==> src/rtl/fx_burst_master_if.sv <==
// UART byte stream and fx bus signals for fx_burst_master.
// master = the burst master's view, slave = the environment (UART phys + fx slaves).
interface fx_burst_master_if #(
  parameter int unsigned ADDR_W = 22
);
  logic [7:0]        rx_data;
  logic              rx_vld;
  logic [7:0]        tx_data;
  logic              tx_vld;
  logic              tx_rdy;
  logic [ADDR_W-1:0] fx_waddr;
  logic              fx_wr;
  logic [7:0]        fx_data;
  logic [ADDR_W-1:0] fx_raddr;
  logic              fx_rd;
  logic [7:0]        fx_q;

  modport master (
    input  rx_data, rx_vld, tx_rdy, fx_q,
    output tx_data, tx_vld, fx_waddr, fx_wr, fx_data, fx_raddr, fx_rd
  );

  modport slave (
    output rx_data, rx_vld, tx_rdy, fx_q,
    input  tx_data, tx_vld, fx_waddr, fx_wr, fx_data, fx_raddr, fx_rd
  );
endinterface

==> src/rtl/fx_burst_master.sv <==
// Framed UART command decoder issuing single/burst fx bus writes and reads with
// auto-incrementing address, read-data return over valid/ready and inter-byte timeout.
module fx_burst_master #(
  parameter int unsigned ADDR_W     = 22,
  parameter int unsigned ADDR_BYTES = 3,
  parameter int unsigned RD_LAT     = 2,
  parameter int unsigned TIMEOUT_US = 1000
) (
  input  logic                 clk_sys,
  input  logic                 rst,
  input  logic                 pluse_us,
  fx_burst_master_if.master    bus,
  output logic                 busy,
  output logic                 frame_err,
  output logic [7:0]           err_cnt
);

  localparam int unsigned SH_W = ADDR_BYTES * 8;
  localparam int unsigned AB_W = $clog2(ADDR_BYTES + 1);
  localparam logic [7:0]  CmdWr = 8'h57;
  localparam logic [7:0]  CmdRd = 8'h52;

  typedef enum logic [2:0] {
    StIdle, StAddr, StLen, StWdata, StRdIssue, StRdWait, StRdSend
  } state_e;

  state_e            state_q, state_d;
  logic [SH_W-1:0]   addr_q, addr_d;
  logic [AB_W-1:0]   abyte_q, abyte_d;
  logic              is_rd_q, is_rd_d;
  logic [8:0]        rem_q, rem_d;
  logic [3:0]        lat_q, lat_d;
  logic [15:0]       tmo_q, tmo_d;
  logic [7:0]        tx_data_q, tx_data_d;
  logic              tx_vld_q, tx_vld_d;
  logic [ADDR_W-1:0] fx_waddr_q, fx_waddr_d;
  logic              fx_wr_q, fx_wr_d;
  logic [7:0]        fx_data_q, fx_data_d;
  logic [ADDR_W-1:0] fx_raddr_q, fx_raddr_d;
  logic              fx_rd_q, fx_rd_d;
  logic              busy_q, busy_d;
  logic              frame_err_q, frame_err_d;
  logic [7:0]        err_cnt_q, err_cnt_d;

  logic [ADDR_W-1:0] addr_cur, addr_inc;
  logic              tmo_active, expire;

  assign addr_cur   = addr_q[ADDR_W-1:0];
  assign addr_inc   = addr_cur + ADDR_W'(1);
  assign tmo_active = (state_q == StAddr) || (state_q == StLen) || (state_q == StWdata);

  always_comb begin
    state_d     = state_q;
    addr_d      = addr_q;
    abyte_d     = abyte_q;
    is_rd_d     = is_rd_q;
    rem_d       = rem_q;
    lat_d       = lat_q;
    tmo_d       = tmo_q;
    tx_data_d   = tx_data_q;
    tx_vld_d    = tx_vld_q;
    fx_waddr_d  = fx_waddr_q;
    fx_wr_d     = 1'b0;
    fx_data_d   = fx_data_q;
    fx_raddr_d  = fx_raddr_q;
    fx_rd_d     = 1'b0;
    frame_err_d = 1'b0;
    err_cnt_d   = err_cnt_q;
    expire      = 1'b0;

    // A received byte always beats a simultaneous timeout expiry.
    if (tmo_active) begin
      if (bus.rx_vld) begin
        tmo_d = '0;
      end else if (pluse_us) begin
        if (tmo_q == 16'(TIMEOUT_US - 1)) begin
          expire = 1'b1;
        end else begin
          tmo_d = tmo_q + 16'd1;
        end
      end
    end

    unique case (state_q)
      StIdle: begin
        tmo_d = '0;
        if (bus.rx_vld && (bus.rx_data == CmdWr || bus.rx_data == CmdRd)) begin
          is_rd_d = (bus.rx_data == CmdRd);
          abyte_d = '0;
          state_d = StAddr;
        end
      end
      StAddr: begin
        if (bus.rx_vld) begin
          addr_d  = (addr_q << 8) | SH_W'(bus.rx_data);
          abyte_d = abyte_q + AB_W'(1);
          if (abyte_q == AB_W'(ADDR_BYTES - 1)) state_d = StLen;
        end
      end
      StLen: begin
        if (bus.rx_vld) begin
          rem_d   = (bus.rx_data == 8'h00) ? 9'd256 : {1'b0, bus.rx_data};
          state_d = is_rd_q ? StRdIssue : StWdata;
        end
      end
      StWdata: begin
        if (bus.rx_vld) begin
          fx_wr_d    = 1'b1;
          fx_waddr_d = addr_cur;
          fx_data_d  = bus.rx_data;
          addr_d     = SH_W'(addr_inc);
          rem_d      = rem_q - 9'd1;
          if (rem_q == 9'd1) state_d = StIdle;
        end
      end
      StRdIssue: begin
        fx_rd_d    = 1'b1;
        fx_raddr_d = addr_cur;
        lat_d      = '0;
        state_d    = StRdWait;
      end
      StRdWait: begin
        // lat_q is 0 during the fx_rd cycle, so fx_q is valid when it reaches RD_LAT.
        if (lat_q == 4'(RD_LAT)) begin
          tx_data_d = bus.fx_q;
          tx_vld_d  = 1'b1;
          state_d   = StRdSend;
        end else begin
          lat_d = lat_q + 4'd1;
        end
      end
      StRdSend: begin
        if (tx_vld_q && bus.tx_rdy) begin
          tx_vld_d = 1'b0;
          addr_d   = SH_W'(addr_inc);
          rem_d    = rem_q - 9'd1;
          state_d  = (rem_q == 9'd1) ? StIdle : StRdIssue;
        end
      end
      default: state_d = StIdle;
    endcase

    if (expire) begin
      state_d     = StIdle;
      frame_err_d = 1'b1;
      if (err_cnt_q != 8'hFF) err_cnt_d = err_cnt_q + 8'd1;
    end

    busy_d = (state_d != StIdle);
  end

  always_ff @(posedge clk_sys or posedge rst) begin
    if (rst) begin
      state_q     <= StIdle;
      addr_q      <= '0;
      abyte_q     <= '0;
      is_rd_q     <= 1'b0;
      rem_q       <= '0;
      lat_q       <= '0;
      tmo_q       <= '0;
      tx_data_q   <= '0;
      tx_vld_q    <= 1'b0;
      fx_waddr_q  <= '0;
      fx_wr_q     <= 1'b0;
      fx_data_q   <= '0;
      fx_raddr_q  <= '0;
      fx_rd_q     <= 1'b0;
      busy_q      <= 1'b0;
      frame_err_q <= 1'b0;
      err_cnt_q   <= '0;
    end else begin
      state_q     <= state_d;
      addr_q      <= addr_d;
      abyte_q     <= abyte_d;
      is_rd_q     <= is_rd_d;
      rem_q       <= rem_d;
      lat_q       <= lat_d;
      tmo_q       <= tmo_d;
      tx_data_q   <= tx_data_d;
      tx_vld_q    <= tx_vld_d;
      fx_waddr_q  <= fx_waddr_d;
      fx_wr_q     <= fx_wr_d;
      fx_data_q   <= fx_data_d;
      fx_raddr_q  <= fx_raddr_d;
      fx_rd_q     <= fx_rd_d;
      busy_q      <= busy_d;
      frame_err_q <= frame_err_d;
      err_cnt_q   <= err_cnt_d;
    end
  end

  assign bus.tx_data  = tx_data_q;
  assign bus.tx_vld   = tx_vld_q;
  assign bus.fx_waddr = fx_waddr_q;
  assign bus.fx_wr    = fx_wr_q;
  assign bus.fx_data  = fx_data_q;
  assign bus.fx_raddr = fx_raddr_q;
  assign bus.fx_rd    = fx_rd_q;
  assign busy         = busy_q;
  assign frame_err    = frame_err_q;
  assign err_cnt      = err_cnt_q;

endmodule

==> src/flat_wrapper.sv <==
// flat-port wrapper written by rule: the top's interface ports become plain ports
module fx_burst_master_flat 
#(
  parameter int unsigned ADDR_W     = 22,
  parameter int unsigned ADDR_BYTES = 3,
  parameter int unsigned RD_LAT     = 2,
  parameter int unsigned TIMEOUT_US = 1000
)
  (clk_sys, rst, pluse_us, busy, frame_err, err_cnt, bus_rx_data, bus_rx_vld, bus_tx_rdy, bus_fx_q, bus_tx_data, bus_tx_vld, bus_fx_waddr, bus_fx_wr, bus_fx_data, bus_fx_raddr, bus_fx_rd);
  fx_burst_master_if #(.ADDR_W(ADDR_W)) bus_i ();
  input  logic clk_sys;
  input  logic rst;
  input  logic pluse_us;
  output logic busy;
  output logic frame_err;
  output logic [7:0] err_cnt;
  input wire logic [$bits(bus_i.rx_data)-1:0] bus_rx_data;
  input wire logic [$bits(bus_i.rx_vld)-1:0] bus_rx_vld;
  input wire logic [$bits(bus_i.tx_rdy)-1:0] bus_tx_rdy;
  input wire logic [$bits(bus_i.fx_q)-1:0] bus_fx_q;
  output wire logic [$bits(bus_i.tx_data)-1:0] bus_tx_data;
  output wire logic [$bits(bus_i.tx_vld)-1:0] bus_tx_vld;
  output wire logic [$bits(bus_i.fx_waddr)-1:0] bus_fx_waddr;
  output wire logic [$bits(bus_i.fx_wr)-1:0] bus_fx_wr;
  output wire logic [$bits(bus_i.fx_data)-1:0] bus_fx_data;
  output wire logic [$bits(bus_i.fx_raddr)-1:0] bus_fx_raddr;
  output wire logic [$bits(bus_i.fx_rd)-1:0] bus_fx_rd;
  assign bus_i.rx_data = bus_rx_data;
  assign bus_i.rx_vld = bus_rx_vld;
  assign bus_i.tx_rdy = bus_tx_rdy;
  assign bus_i.fx_q = bus_fx_q;
  assign bus_tx_data = bus_i.tx_data;
  assign bus_tx_vld = bus_i.tx_vld;
  assign bus_fx_waddr = bus_i.fx_waddr;
  assign bus_fx_wr = bus_i.fx_wr;
  assign bus_fx_data = bus_i.fx_data;
  assign bus_fx_raddr = bus_i.fx_raddr;
  assign bus_fx_rd = bus_i.fx_rd;
  fx_burst_master #(.ADDR_W(ADDR_W), .ADDR_BYTES(ADDR_BYTES), .RD_LAT(RD_LAT), .TIMEOUT_US(TIMEOUT_US)) u_core (.clk_sys(clk_sys), .rst(rst), .pluse_us(pluse_us), .bus(bus_i), .busy(busy), .frame_err(frame_err), .err_cnt(err_cnt));
endmodule
==> config.mk <==
export PLATFORM = ihp-sg13g2
export DESIGN_NAME = fx_burst_master_flat
export DESIGN_NICKNAME = d
export VERILOG_FILES = /design/src/rtl/fx_burst_master_if.sv /design/src/rtl/fx_burst_master.sv /design/src/flat_wrapper.sv
export SDC_FILE = /design/constraint.sdc
export NUM_CORES = 1
export LEC_CHECK = 0
export CORE_UTILIZATION = 30
export DETAILED_ROUTE_END_ITERATION = 8
export DONT_BUFFER_PORTS = 1
export GPL_TIMING_DRIVEN = 0
export PLACE_DENSITY = 0.46
export SYNTH_ARGS = -nofsm -noshare
export SYNTH_HDL_FRONTEND = slang
export SYNTH_SLANG_ARGS = --single-unit
==> constraint.sdc <==
create_clock -name clk_sys -period 2.4 [get_ports clk_sys]
set_input_delay 0.12 -clock clk_sys [delete_from_list [all_inputs] [get_ports clk_sys]]
set_output_delay 0.12 -clock clk_sys [all_outputs]
set_load 0.05 [all_outputs]
==> results of run 1 <==
==> state kept, by name (all words and copies together) (netlist names) <==
register,cells
u_core.err_cnt,8
u_core.bus.fx_waddr,22
u_core.state_q,3
u_core.is_rd_q,1
u_core.bus.tx_vld,1
u_core.bus.fx_wr,1
u_core.frame_err,1
u_core.bus.fx_raddr,22
u_core.addr_q,22
u_core.rem_q,9
u_core.bus.fx_data,8
u_core.tmo_q,16
u_core.bus.tx_data,8
u_core.bus.fx_rd,1
u_core.abyte_q,2
u_core.lat_q,4
u_core.busy,1
==> layer usage <==
layer / up-vias / global-route usage (%)
Metal5: - / 0
Metal4: 0 / 0.186
Metal3: 143 / 10.8
Metal2: 2389 / 15.4
Metal1: 2556 / -
==> layout make-up <==
class	instances	area, um2
Fill cell	2373	24100
Sequential cell	130	6370
Multi-Input combinational cell	417	4640
Clock buffer	49	1500
Timing Repair Buffer	65	608
Buffer	51	432
Inverter	29	160
Clock inverter	2	10.9
==> layout by cell type (no fill, tap or decap), drive strengths merged, types with 10 or more instances in the layout <==
cell	Yosys	routed
a21o	17	17
a21oi	44	44
a22oi	13	13
and2	10	10
buf	51	150
dfrbpq	130	130
dlygate4sd3	0	15
inv	29	31
mux2	66	66
nand2	30	30
nand2b	11	11
nand3	22	22
nand4	19	19
nor2	32	32
nor2b	13	13
nor3	17	17
nor4	15	15
o21ai	67	67
==> metrics by stage <==
step / hold slack [ps] / instance area (um2) / worst slack (ps) / std cells / util (%)
2_1_floorplan: 249 / 11600 / 935 / 627 / -
3_3_place_gp: 250 / 11600 / 387 / 627 / 30.7
3_5_place_dp: 250 / 12000 / 405 / 677 / 31.6
4_1_cts: 2.29 / 13700 / 412 / 743 / 36.3
5_1_grt: 11.1 / 13700 / 276 / 743 / 36.3
6_report: 31.7 / 13700 / 395 / 743 / 36.3
==> power by group through the flow <==
| stage | logic (mW) | registers [mW] | clock network [mW] |
|---|---|---|---|
| after floorplan | 1.19 | 5.02 | 0 |
| after global placement | 1.48 | 5.24 | 0 |
| after detailed placement | 1.58 | 5.24 | 0 |
| after CTS | 1.61 | 5.22 | 2.81 |
| after global routing | 1.79 | 5.28 | 2.91 |
| final | 1.61 | 5.19 | 2.78 |
==> logic make-up (layout without fill, tap and decap cells) <==
family          count (synthesis)  in the layout  share of synthesized area, %
compound gates                142            142                          11.9
xor+xnor                       12             12                          1.50
buf+inv                        80            196                          5.08
flops                         130            130                          54.9
mux                            66             66                          10.3
simple gates                  197            197                          16.3
==> repair_timing <==
action,4_1_cts,5_1_grt
endpoints found under the hold margin,27,0
resized for setup,0,0
setup endpoints to repair,0,0
setup buffers,0,0
hold buffers,15,0
==> final timing paths <==
kind | end | slack, ps | depth (start not counted)
max | u_core.rem_q[1]$_DFFE_PP0P_ | 400 | 11
min | u_core.tmo_q[0]$_DFFE_PP0P_ | 30 | 3
max reg2reg | u_core.rem_q[1]$_DFFE_PP0P_ | 400 | 11
min reg2reg | u_core.tmo_q[6]$_DFFE_PP0P_ | 300 | 1
max in group asynchronous | u_core.bus.fx_waddr[4]$_DFFE_PP0P_ | 1190 | 7
min in group asynchronous | u_core.tmo_q[12]$_DFFE_PP0P_ | 190 | 3
==> cells in the mapped netlist <==
master / instances
sg13g2_nand3b_1: 3
sg13g2_nor4_1: 12
sg13g2_a21o_1: 17
sg13g2_o21ai_1: 67
sg13g2_nor2b_1: 13
sg13g2_and4_1: 6
sg13g2_nand2b_2: 1
sg13g2_nand2b_1: 10
sg13g2_buf_1: 26
sg13g2_or4_1: 2
sg13g2_nor2_1: 32
sg13g2_xnor2_1: 7
sg13g2_a21oi_1: 44
sg13g2_nand2_1: 28
sg13g2_nand3_1: 22
sg13g2_dfrbpq_1: 130
sg13g2_mux2_1: 66
sg13g2_or3_1: 5
sg13g2_or4_2: 1
sg13g2_nand4_1: 19
sg13g2_or2_1: 6
sg13g2_nor3_2: 2
sg13g2_buf_2: 22
sg13g2_nor3_1: 15
sg13g2_a221oi_1: 1
sg13g2_xor2_1: 5
sg13g2_inv_1: 29
sg13g2_and3_1: 5
sg13g2_nand2_2: 2
sg13g2_buf_4: 3
sg13g2_nor4_2: 3
sg13g2_and2_1: 10
sg13g2_a22oi_1: 13
==> worst max-delay path, stage by stage (launching register included) <==
cell and delay [ps]:
sg13g2_dfrbpq_1 180, sg13g2_buf_2 90, sg13g2_buf_1 160, sg13g2_xor2_1 210, sg13g2_and2_1 120, sg13g2_buf_1 140, sg13g2_buf_2 140, sg13g2_buf_1 230
sg13g2_buf_2 170, sg13g2_buf_1 220, sg13g2_a21oi_1 120, sg13g2_o21ai_1 90
==> results by stage, run 1 <==
Run status:
- The run finished, with violations left.
- The checks that failed: fanout limit.

Die:
- The floorplan die area is 53700 um2.
- The design received a total of 0 well taps at floorplan.
- The initialized floorplan defines 51 standard-cell rows.
- The width of the die is approximately 230 um.
- The initial utilization of the core area, before any placement, comes to between 30% and 40%.
- In this run the vertical extent of the chip is 232 um.
- The region available for standard cell placement spans 37800 um2.
- 94 I/O pins were placed.

Route:
- The number of design rule violations left after detail routing is 0.
- Wire segments on Metal4 add up to just over 900 um in the final route.
- The count of nets left with antenna violations after detail routing is 0.
- For this block, the initial DRC count from the detailed router was about 210.
- Wires add up to between 20000 and 30000 um.
- The total iterations of the first detailed-routing run is 4.
- After detailed routing, the wire length on Metal2 is roughly 13000 um.
- Using the TritonRoute via totals, the vias-per-cell ratio works out to 6.85.
- Detailed routing inserted a total of 5088 vias.
- Routed signal wires occupy layers up through Metal4.
- Wire segments on Metal3 add up to 12000 um in the final route.
- The average wire length per cell after detail routing is ~35 um.

Synth:
- The synthesized netlist contains 33 unique library cells.
- The top cell type by area accounts for a little over half of the synthesized area.
- The number of nets handed over by synthesis was roughly 650.
- The area of the mapped netlist is between 10000 and 15000 um2.
- By area the synthesized netlist is led by sg13g2_dfrbpq_1 55%, sg13g2_mux2_1 10%, sg13g2_o21ai_1 5.2%.
- Summing the sequential cell areas from Yosys gives between 50% and 60% of the chip area.
- The number of warnings issued by yosys is 1.
- The most area-hungry cell type in the Yosys netlist is sg13g2_dfrbpq_1.
- Dividing the synthesized area by the synthesized cell count gives around 19 um2.
- In the synthesized netlist, the number of instances is around 630.
- Counting flops and latches in the post-synthesis netlist gives 130.

Placement:
- The number of buffers added on ports is 0.
- Routability-driven placement finished with a final weighted congestion of 0.482.
- After legalization and detailed placement, the total HPWL measured 19500 um.

Clock network:
- The cell sitting at the root of the clock tree is a sg13g2_buf_8.
- The CTS H-tree depth is 5.
- The CTS tree is built.
- The clock sink total is 130.
- Counting the buffers created by CTS gives 49.
- The clock passes through at most 3 buffers.
- The clock insertion delay at the later pin of the skew report is ~370 ps.
- Clock-pin slew was measured on the worst setup and hold paths at ~30 ps.

Global routing:
- The total overflow reported by the global router is 0.
- Global routing consumed, over all layers together, ~6.5% of the routing resources.
- The first-pass GRT wire length is about 39000 um.
- The number of antenna violations at the first check in global routing is 0.
- Entering global routing, the biggest net connects 17 pins.
- The number of global-route vias before repair came to 5272.

Power:
- The proportion of total power due to net switching is between 20% and 30%.
- Power spread over the standard cell area amounts to 698 nW/um2.
- In this run the static leakage power is between 1500 and 2000 nW.
- Of the total power, the clock network draws roughly 29%.
- The power after layout is 9.58 mW.
- In this run, the combinational gates consume around 17% of the power.
- The internal power consumption is between 6 and 7 mW.
- Summed over all nets, the switching power comes to around 2.9 mW.
- Of the total power, registers draw 54.2%.
- The worst vdd rail ir drop is ~6.2 mV.

Timing:
- The peak clock frequency supported by timing is about 0.5 GHz.
- The final critical path takes up between 80% and 90% of the cycle.
- The worst-margin pin slew is roughly 360 ps.
- Setup violations remaining at the end of the flow were counted as 0.
- The number of pins with negative max-slew slack in the final report is 0.
- The max-fanout violation count is 1.
- The worst path needs about 2000 ps of the cycle, external delays included.
- Setup repair after global routing left no endpoint under its margin.
- The final setup TNS is 0 ps.
- The hold violation count in the final report is 0.
- The worst slew slack as a fraction of its limit is 85.5%.
- Clock skew on the completed layout was measured at 9.06 ps.

Min path:
- The worst min-delay path category is primary input to flip-flop.
- The worst hold path startpoint is pluse_us.

Finish:
- Relative to the synthesized area, the layout overhead comes to 18.3%.
- The layout cell share with drive strength beyond 1 is about 11%.
- 0 antenna diodes ended up in the layout.
- The final layout net count is roughly 760.

Worst setup path:
- The type of element capturing the critical path is a flip-flop.
- The data arrival time of the critical path is roughly 2200 ps.
- The startpoint type of the worst setup path is a flip-flop.
- The critical path required time is around 2600 ps.
- The worst setup path category is flip-flop to flip-flop.
- The critical path starts at u_core.state_q[2]$_DFF_PP0_.
- In this run the worst path has a maximum fanout of 8.
- In this run the critical register-to-register path is launched from u_core.state_q[2]$_DFF_PP0_.

Job:
- Max-cap violations in this run came to 0.
No activity file was read; power rests on OpenSTA's default activity.
==> run 2: changes to the inputs <==
Clock period 2.4 ns to 1.7 ns, I/O delays scaled along.
==> run 2 against run 1 <==
Compared with the run above:
- the flow still finishes with violations (fanout limit)
- worst setup slack lost 280 ps
- wire length grew 0.48%
- critical path depth is the same
- power is 42% higher
- core utilization increased by 0.36 points
- sequential power rose by 41%
- largest cell class unchanged
==> results by stage, run 2 (synthesized netlist as in run 1, its figures left out) <==
Run status:
- The final reports fail on fanout limit.
- The flow ran to the end, but the final reports show violations.

Finish:
- Once layout is complete, the utilization of the core stands at between 30% and 40%.
- Leaving out fill and tap cells, the most frequent cell in the layout is sg13g2_dfrbpq_1.
- The post-route netlist has about 14% of its cells at a drive strength greater than 1.
- The final layout net count is ~770.
- The area used by sequential logic in the layout is around 6400 um2.
- After filler insertion, the fill cell instance count of the layout stands at roughly 2400.
- Compared with the post-synthesis result, the final layout area differs by 19.5%.
- In the final layout, the multi-input gates occupy approximately 4700 um2.
- 0 antenna diodes ended up in the layout.
- In the layout the commonest cells are 130 x sg13g2_dfrbpq_1, 67 x sg13g2_buf_1, 67 x sg13g2_o21ai_1.

Route:
- Detailed routing placed a total of about 12000 um of wire on Metal3.
- The total iterations of the first detailed-routing run is 4.
- For this run, design rule violations remaining after detail routing come to 0.
- The detailed router finished its first iteration with ~250 violations.
- The count of nets left with antenna violations after detail routing is 0.
- Detailed routing placed a total of approximately 840 um of wire on Metal4.
- The wire length the detailed router placed on Metal2 is between 10000 and 15000 um.
- The average wire length per cell after detail routing is between 30 and 40 um.
- The total via count in the routed design is 5125.
- The aggregate routed wire length is roughly 26000 um.
- The routed via count divided by cell count is ~6.8.

Worst setup path:
- STA classifies the critical path endpoint as a flip-flop.
- The worst setup path is of the flip-flop to flip-flop kind.
- The data arrival time of the critical path is between 1500 and 2000 ps.
- The worst setup path is launched from a flip-flop.
- The maximum fanout along the worst path is 8.
- The critical path required time is 1930 ps.

Timing:
- The max-fanout violation count was 1.
- Subtracting the final worst setup slack from the clock period gives about 1600 ps.
- After layout, the worst path uses between 90% and 100% of the clock period.
- The least setup slack across all paths after layout is 119 ps.
- The number of pins with negative max-slew slack in the final report is 0.
- The largest clock skew in the final design is 8.00 ps.
- The peak clock frequency supported by timing is approximately 0.63 GHz.
- In this run the tightest slew margin relative to its limit is between 80 and 90%.
- The number of setup violations in the final report is 0.
- Setup repair after global routing could not meet its margin everywhere.
- Setup total negative slack on the finished layout was measured at 0 ps.
- The hold violation count in the final report was 0.
- For the pin with the worst max-slew slack, the measured transition is approximately 360 ps.

Clock network:
- The CTS H-tree depth is 5.
- The CTS tree is built.
- The root buffer cell is sg13g2_buf_8.
- The buffer levels on the longest clock path is 3.
- The clock insertion delay at the later pin of the skew report is between 300 and 400 ps.
- The register clock-pin slew on the reported worst setup and hold paths is ~20 ps.
- The total clock buffers created by CTS is 49.
- Counting every sink on the clock net gives 130.

Placement:
- Before CTS, the worst setup slack after placement is -295 ps.
- The final RePlAce weighted congestion is between 0.4 and 0.5.
- The detailed placer's ending HPWL is about 20000 um.
- Input and output buffers added on the ports amount to 0.

Die:
- The starting utilization of the core area is between 30% and 40%.
- The core area is 37800 um2.
- The vertical die dimension is ~230 um.
- The width of the die is 232 um.
- The floorplan die area is about 54000 um2.
- The number of primary I/O pins is 94.
- The total number of placement rows is just over 50.
- The count of inserted tapcells is 0.

Global routing:
- The number of global-route vias before repair is between 5000 and 6000.
- The largest net degree at the start of global routing is 17.
- The first-pass GRT wire length is slightly below 40000 um.
- The overall global routing resource usage is ~6.5%.
- Global routing finished with a remaining overflow of 0.
- The number of antenna violations at the first check in global routing was 0.

Power:
- The power density over the cells is between 900 and 1000 nW/um2.
- The static leakage is 1590 nW.
- Across the VDD grid, the largest voltage drop is a little under 9 mV.

Min path:
- The worst min-delay path category is primary input to flip-flop.

Job:
- The number of max-cap violations is 0.
run 2: cell types whose count changed in the layout (fill, tap and decap cells not counted), moves of 2 or more:
| cell | before | now |
|---|---|---|
| sg13g2_buf_4 | 3 | 7 |
| sg13g2_buf_1 | 76 | 67 |
| sg13g2_nand2_2 | 2 | 4 |
| sg13g2_buf_2 | 22 | 32 |
| sg13g2_dlygate4sd3_1 | 15 | 17 |
| sg13g2_nand2_1 | 28 | 26 |
run 2: final timing paths:
| check | start | endpoint | slack (ps) | cells after the start |
|---|---|---|---|---|
| worst max-delay path | u_core.state_q[2]$_DFF_PP0_ | u_core.rem_q[2]$_DFFE_PP0P_ | 120 | 11 |
| worst min-delay path | bus_rx_data[1] | u_core.is_rd_q$_DFFE_PP0P_ | 20 | 4 |
| worst max register to register | u_core.state_q[2]$_DFF_PP0_ | u_core.rem_q[2]$_DFFE_PP0P_ | 120 | 11 |
| worst min register to register | u_core.tmo_q[6]$_DFFE_PP0P_ | u_core.tmo_q[6]$_DFFE_PP0P_ | 300 | 1 |
| max in group asynchronous | rst | u_core.bus.fx_waddr[4]$_DFFE_PP0P_ | 550 | 7 |
| min in group asynchronous | rst | u_core.tmo_q[12]$_DFFE_PP0P_ | 160 | 3 |
run 2: final cells by class:
| type | instances | share of cell area (%) |
|---|---|---|
| multi-input cells | 417 | 33.7 |
| flip-flops and latches | 130 | 45.9 |
| plain buffers | 50 | 3.06 |
| clock inverters | 2 | 0.0785 |
| clock buffers | 49 | 10.8 |
| inverters | 29 | 1.15 |
| repair buffers | 73 | 5.27 |
run 2: power breakdown:
group | switching (mW) | internal, mW
Combinational | 1.23 | 1.10
Sequential | 1.70 | 5.63
Clock | 1.14 | 2.79
run 2: per-layer routing:
layer / track usage, % / share of wire (%) / up-vias
Metal5: 0 / 0 / -
Metal4: 0.0973 / 3.2 / 0
Metal3: 10.8 / 46 / 137
Metal2: 15.5 / 51 / 2413
Metal1: - / - / 2575
run 2: timing repair:
action | 4_1_cts | 5_1_grt
hold buffers | 17 | 0
hold endpoints to repair | 33 | 0
setup endpoints to repair | 54 | 62
gates resized for setup | 10 | 11
setup buffers | 1 | 5
pin swaps | 1 | 2
run 2: through the flow:
step	instance area [um2]	power (mW)	hold WS, ps	std cells
after floorplan	11600	8.78	214	627
after global placement	11600	9.48	215	627
after detailed placement	12000	9.63	215	677
after CTS	13800	13.6	5.12	746
after global routing	13900	14.2	17.3	750
final	13900	13.6	21.0	750
run 2: critical path: stages, from the launching register on:
cell and delay [ps]:
sg13g2_dfrbpq_1 180, sg13g2_buf_2 90, sg13g2_buf_2 120, sg13g2_xor2_1 150, sg13g2_nand2_1 70, sg13g2_buf_1 120
sg13g2_buf_2 150, sg13g2_buf_2 110, sg13g2_buf_1 160, sg13g2_nor4_2 120, sg13g2_a21oi_1 70, sg13g2_o21ai_1 110
==> run 3: changes to the inputs <==
Settings changed: PLACE_DENSITY 0.46 to 0.45.
Clock period 1.7 ns to 1.55 ns, I/O delays scaled along.
==> run 3 against run 2 <==
Compared with the run above:
- the flow finishes with violations (hold timing, fanout limit)
- clock power is 8.9% higher
- final area grew 1.6%
- worst setup slack worse by 17 ps
- sequential cell count is the same
- maximum frequency up 9.2%
- clock skew fell by 1.3 ps
- sequential power rose by 9.5%
- first-iteration DRC count is 12% lower
- final cell count is 1.3% higher
- combinational power rose by 15%
- largest cell class unchanged
==> results by stage, run 3 (synthesized netlist as in run 1, its figures left out) <==
Run status:
- The run finished, with violations left.
- The final reports fail on hold timing, fanout limit.

Timing:
- The number of setup violations in the final report is 0.
- Across all hold checks on the routed design, the worst slack comes to -2.37 ps.
- In the finished design, the share of the clock period the worst path needs comes to ~93%.
- The clock period minus final worst setup slack is 1450 ps.
- Across the routed clock network, the largest skew measured is around 6.7 ps.
- The peak clock frequency supported by timing is 0.691 GHz.
- The hold violation count in the final report came to 1.
- The max-fanout violation count was 1.
- For the pin with the worst max-slew slack, the measured transition is approximately 340 ps.
- The number of pins with negative max-slew slack in the final report is 0.
- Headroom to the max-slew limit came out at between 80% and 90%.

Worst setup path:
- The maximum fanout along the worst path is 8.
- The worst setup path is captured at a flip-flop.
- The critical path goes through buf_2 > buf_1 > and4_1 > buf_1 > nand4_1 > nor4_2 > a21o_1 > a22oi_1.
- The most used cell along the critical path is sg13g2_buf_1.
- For the worst setup path, the data required time is ~1800 ps.
- The startpoint type of the worst setup path is a flip-flop.
- The launch point of the worst path is u_core.addr_q[12]$_DFFE_PP0P_.
- The worst register-to-register path begins at u_core.addr_q[12]$_DFFE_PP0P_.
- The slowest stage of the critical path belongs to the cell sg13g2_nor4_2.
- At the worst endpoint, the arrival time is ~1700 ps.
- The worst setup path category is flip-flop to flip-flop.
- The highest cell delay on the worst timing path is roughly 210 ps.

Die:
- Once the floorplan was initialized, standard cells occupied ~31% of the core.
- During I/O placement, the number of pins put on the boundary was 94.
- The floorplan step set the die width to between 200 and 250 um.
- The total number of placement rows is slightly above 50.
- The floorplan step defined a die boundary enclosing around 54000 um2.
- Across the placement rows, the number of tap cells is 0.
- The region available for standard cell placement spans about 38000 um2.
- The vertical die dimension is 232 um.

Power:
- The part of the total power dissipated in combinational logic is 17.9%.
- In this run the power spent charging and discharging nets is 4.44 mW.
- The worst-case IR drop observed on VDD is 13.6 mV.
- The static leakage is between 1500 and 2000 nW.
- In this run switching power makes up between 20% and 30% of total power.
- In this run, flip-flops and latches consume 53.6% of the power.
- The power density over the cells is between 1000 and 1500 nW/um2.
- Internal power comes to 10.5 mW.
- Of the total power, the clock network draws ~28%.

Placement:
- Once detailed placement completed, the half-perimeter wirelength came to 19400 um.
- The number of buffers added on ports is 0.
- In this run, placement finished with an instance count of between 600 and 700.
- The post-place instance area is between 10000 and 15000 um2.
- The congestion estimate from routability-driven global placement came to about 0.48.

Finish:
- The area growth from synthesis to layout is 21.4%.
- The filler cells instantiated in the layout total approximately 2400.
- In the layout the commonest cells are 130 x sg13g2_dfrbpq_1, 67 x sg13g2_o21ai_1, 66 x sg13g2_mux2_1.
- The number of antenna diodes in the final layout is 0.
- The layout cell share with drive strength beyond 1 is 15.5%.
- The most common library cell in the layout ignoring fill and taps is sg13g2_dfrbpq_1.
- The final layout contains 781 nets.
- The finished cells cover approximately 14000 um2.
- The finished layout holds 760 standard cells, fillers aside.

Route:
- After detailed routing, the total wire length is approximately 26000 um.
- Using the TritonRoute via totals, the vias-per-cell ratio works out to between 6 and 7.
- The detailed router finished its first iteration with 217 violations.
- The count of nets left with antenna violations after detail routing is 0.
- After detailed routing, the average wire length per cell comes to 34.3 um.
- For this block, the via count after detailed routing is just over 5000.
- For this run, design rule violations remaining after detail routing come to 0.
- The total iterations of the first detailed-routing run is 4.

Clock network:
- CTS placed an instance of sg13g2_buf_8 at the clock tree root.
- The clock sink total is 130.
- The clock passes through at most 3 buffers.
- The clock insertion delay at the later pin of the skew report is between 300 and 400 ps.
- TritonCTS created 49 clock buffers.
- The CTS tree is built.
- The register clock-pin slew on the reported worst setup and hold paths is 20 ps.
- The CTS H-tree depth is 5.

Global routing:
- The largest net degree at the start of global routing is 17.
- The first-pass GRT wire length is just under 40000 um.
- After global routing the overflow that remains totals 0.
- The number of global-route vias before repair was 5334.
- The number of antenna violations at the first check in global routing is 0.
- Global routing used about 6.5% of the available tracks.

Min path:
- The worst min-delay path category is primary input to flip-flop.
- In this run the most critical hold path is launched from bus_rx_data[0].

Job:
- The number of max-cap violations is 0.
run 3: cell count changes in the layout (fill, tap and decap cells not counted), sizes merged:
| cell | change |
|---|---|
| dlygate4sd3 | -1 |
| buf | +11 |
run 3: layer usage:
layer | track usage (%) | vias up | wire length (um) | part of all wire (%)
Metal1 | - | 2591 | - | -
Metal2 | 15.8 | 2427 | 13400 | 52
Metal3 | 10.7 | 138 | 11800 | 45
Metal4 | 0 | 5 | 760 | 2.9
Metal5 | 0 | - | 30 | 0.12
run 3: critical path, delay by kind of cell, from the launching register on:
kind,cells,cell delay [ps]
flip-flops,1,170
AND/OR/NAND/NOR,3,560
buffers and inverters,3,370
AO/OA/AOI/OAI,2,200
run 3: what timing repair did:
action / CTS / global route
pin swaps: 3 / 7
resized for setup: 27 / 21
hold endpoints to repair: 32 / 0
hold buffers: 16 / 0
setup buffers: 3 / 13
endpoints found under the setup margin: 76 / 75
run 3: per-stage QoR:
step	hold slack [ps]	total power [mW]	util, %	setup WS (ps)	setup TNS, ps
finish	-2.37	15.0	37.2	102	0
global route	3.72	15.6	37.2	-1.59	-1.59
CTS	0.292	15.0	36.7	1.27	0
detailed placement	208	10.6	31.6	-518	-19800
global placement	209	10.4	30.7	-405	-44030
floorplan	207	9.63	-	127	0
run 3: area by class of cell:
class	count	area, um2	share of cell area (%)
Buffer	50	445	3.16
Multi-Input combinational cell	417	4680	33.2
Inverter	29	160	1.13
Sequential cell	130	6370	45.2
Clock inverter	2	10.9	0.0773
Clock buffer	49	1500	10.7
Timing Repair Buffer	83	914	6.49
run 3: worst paths after layout:
check	end	depth (start not counted)	slack [ps]
max	u_core.addr_q[21]$_DFFE_PP0P_	8	100
min	u_core.is_rd_q$_DFFE_PP0P_	2	-2
max reg2reg	u_core.addr_q[21]$_DFFE_PP0P_	8	100
min reg2reg	u_core.tmo_q[6]$_DFFE_PP0P_	1	310
max in group asynchronous	u_core.bus.fx_data[2]$_DFFE_PP0P_	5	760
min in group asynchronous	u_core.bus.fx_waddr[9]$_DFFE_PP0P_	3	250
run 3: power by group through the flow:
stage                     combinational (mW)  clock, mW  sequential, mW
after floorplan                         1.85          0            7.78
after global placement                  2.29          0            8.11
after detailed placement                2.46          0            8.11
after CTS                               2.58       4.33            8.08
after global routing                    2.97       4.51            8.17
final                                   2.68       4.27            8.03
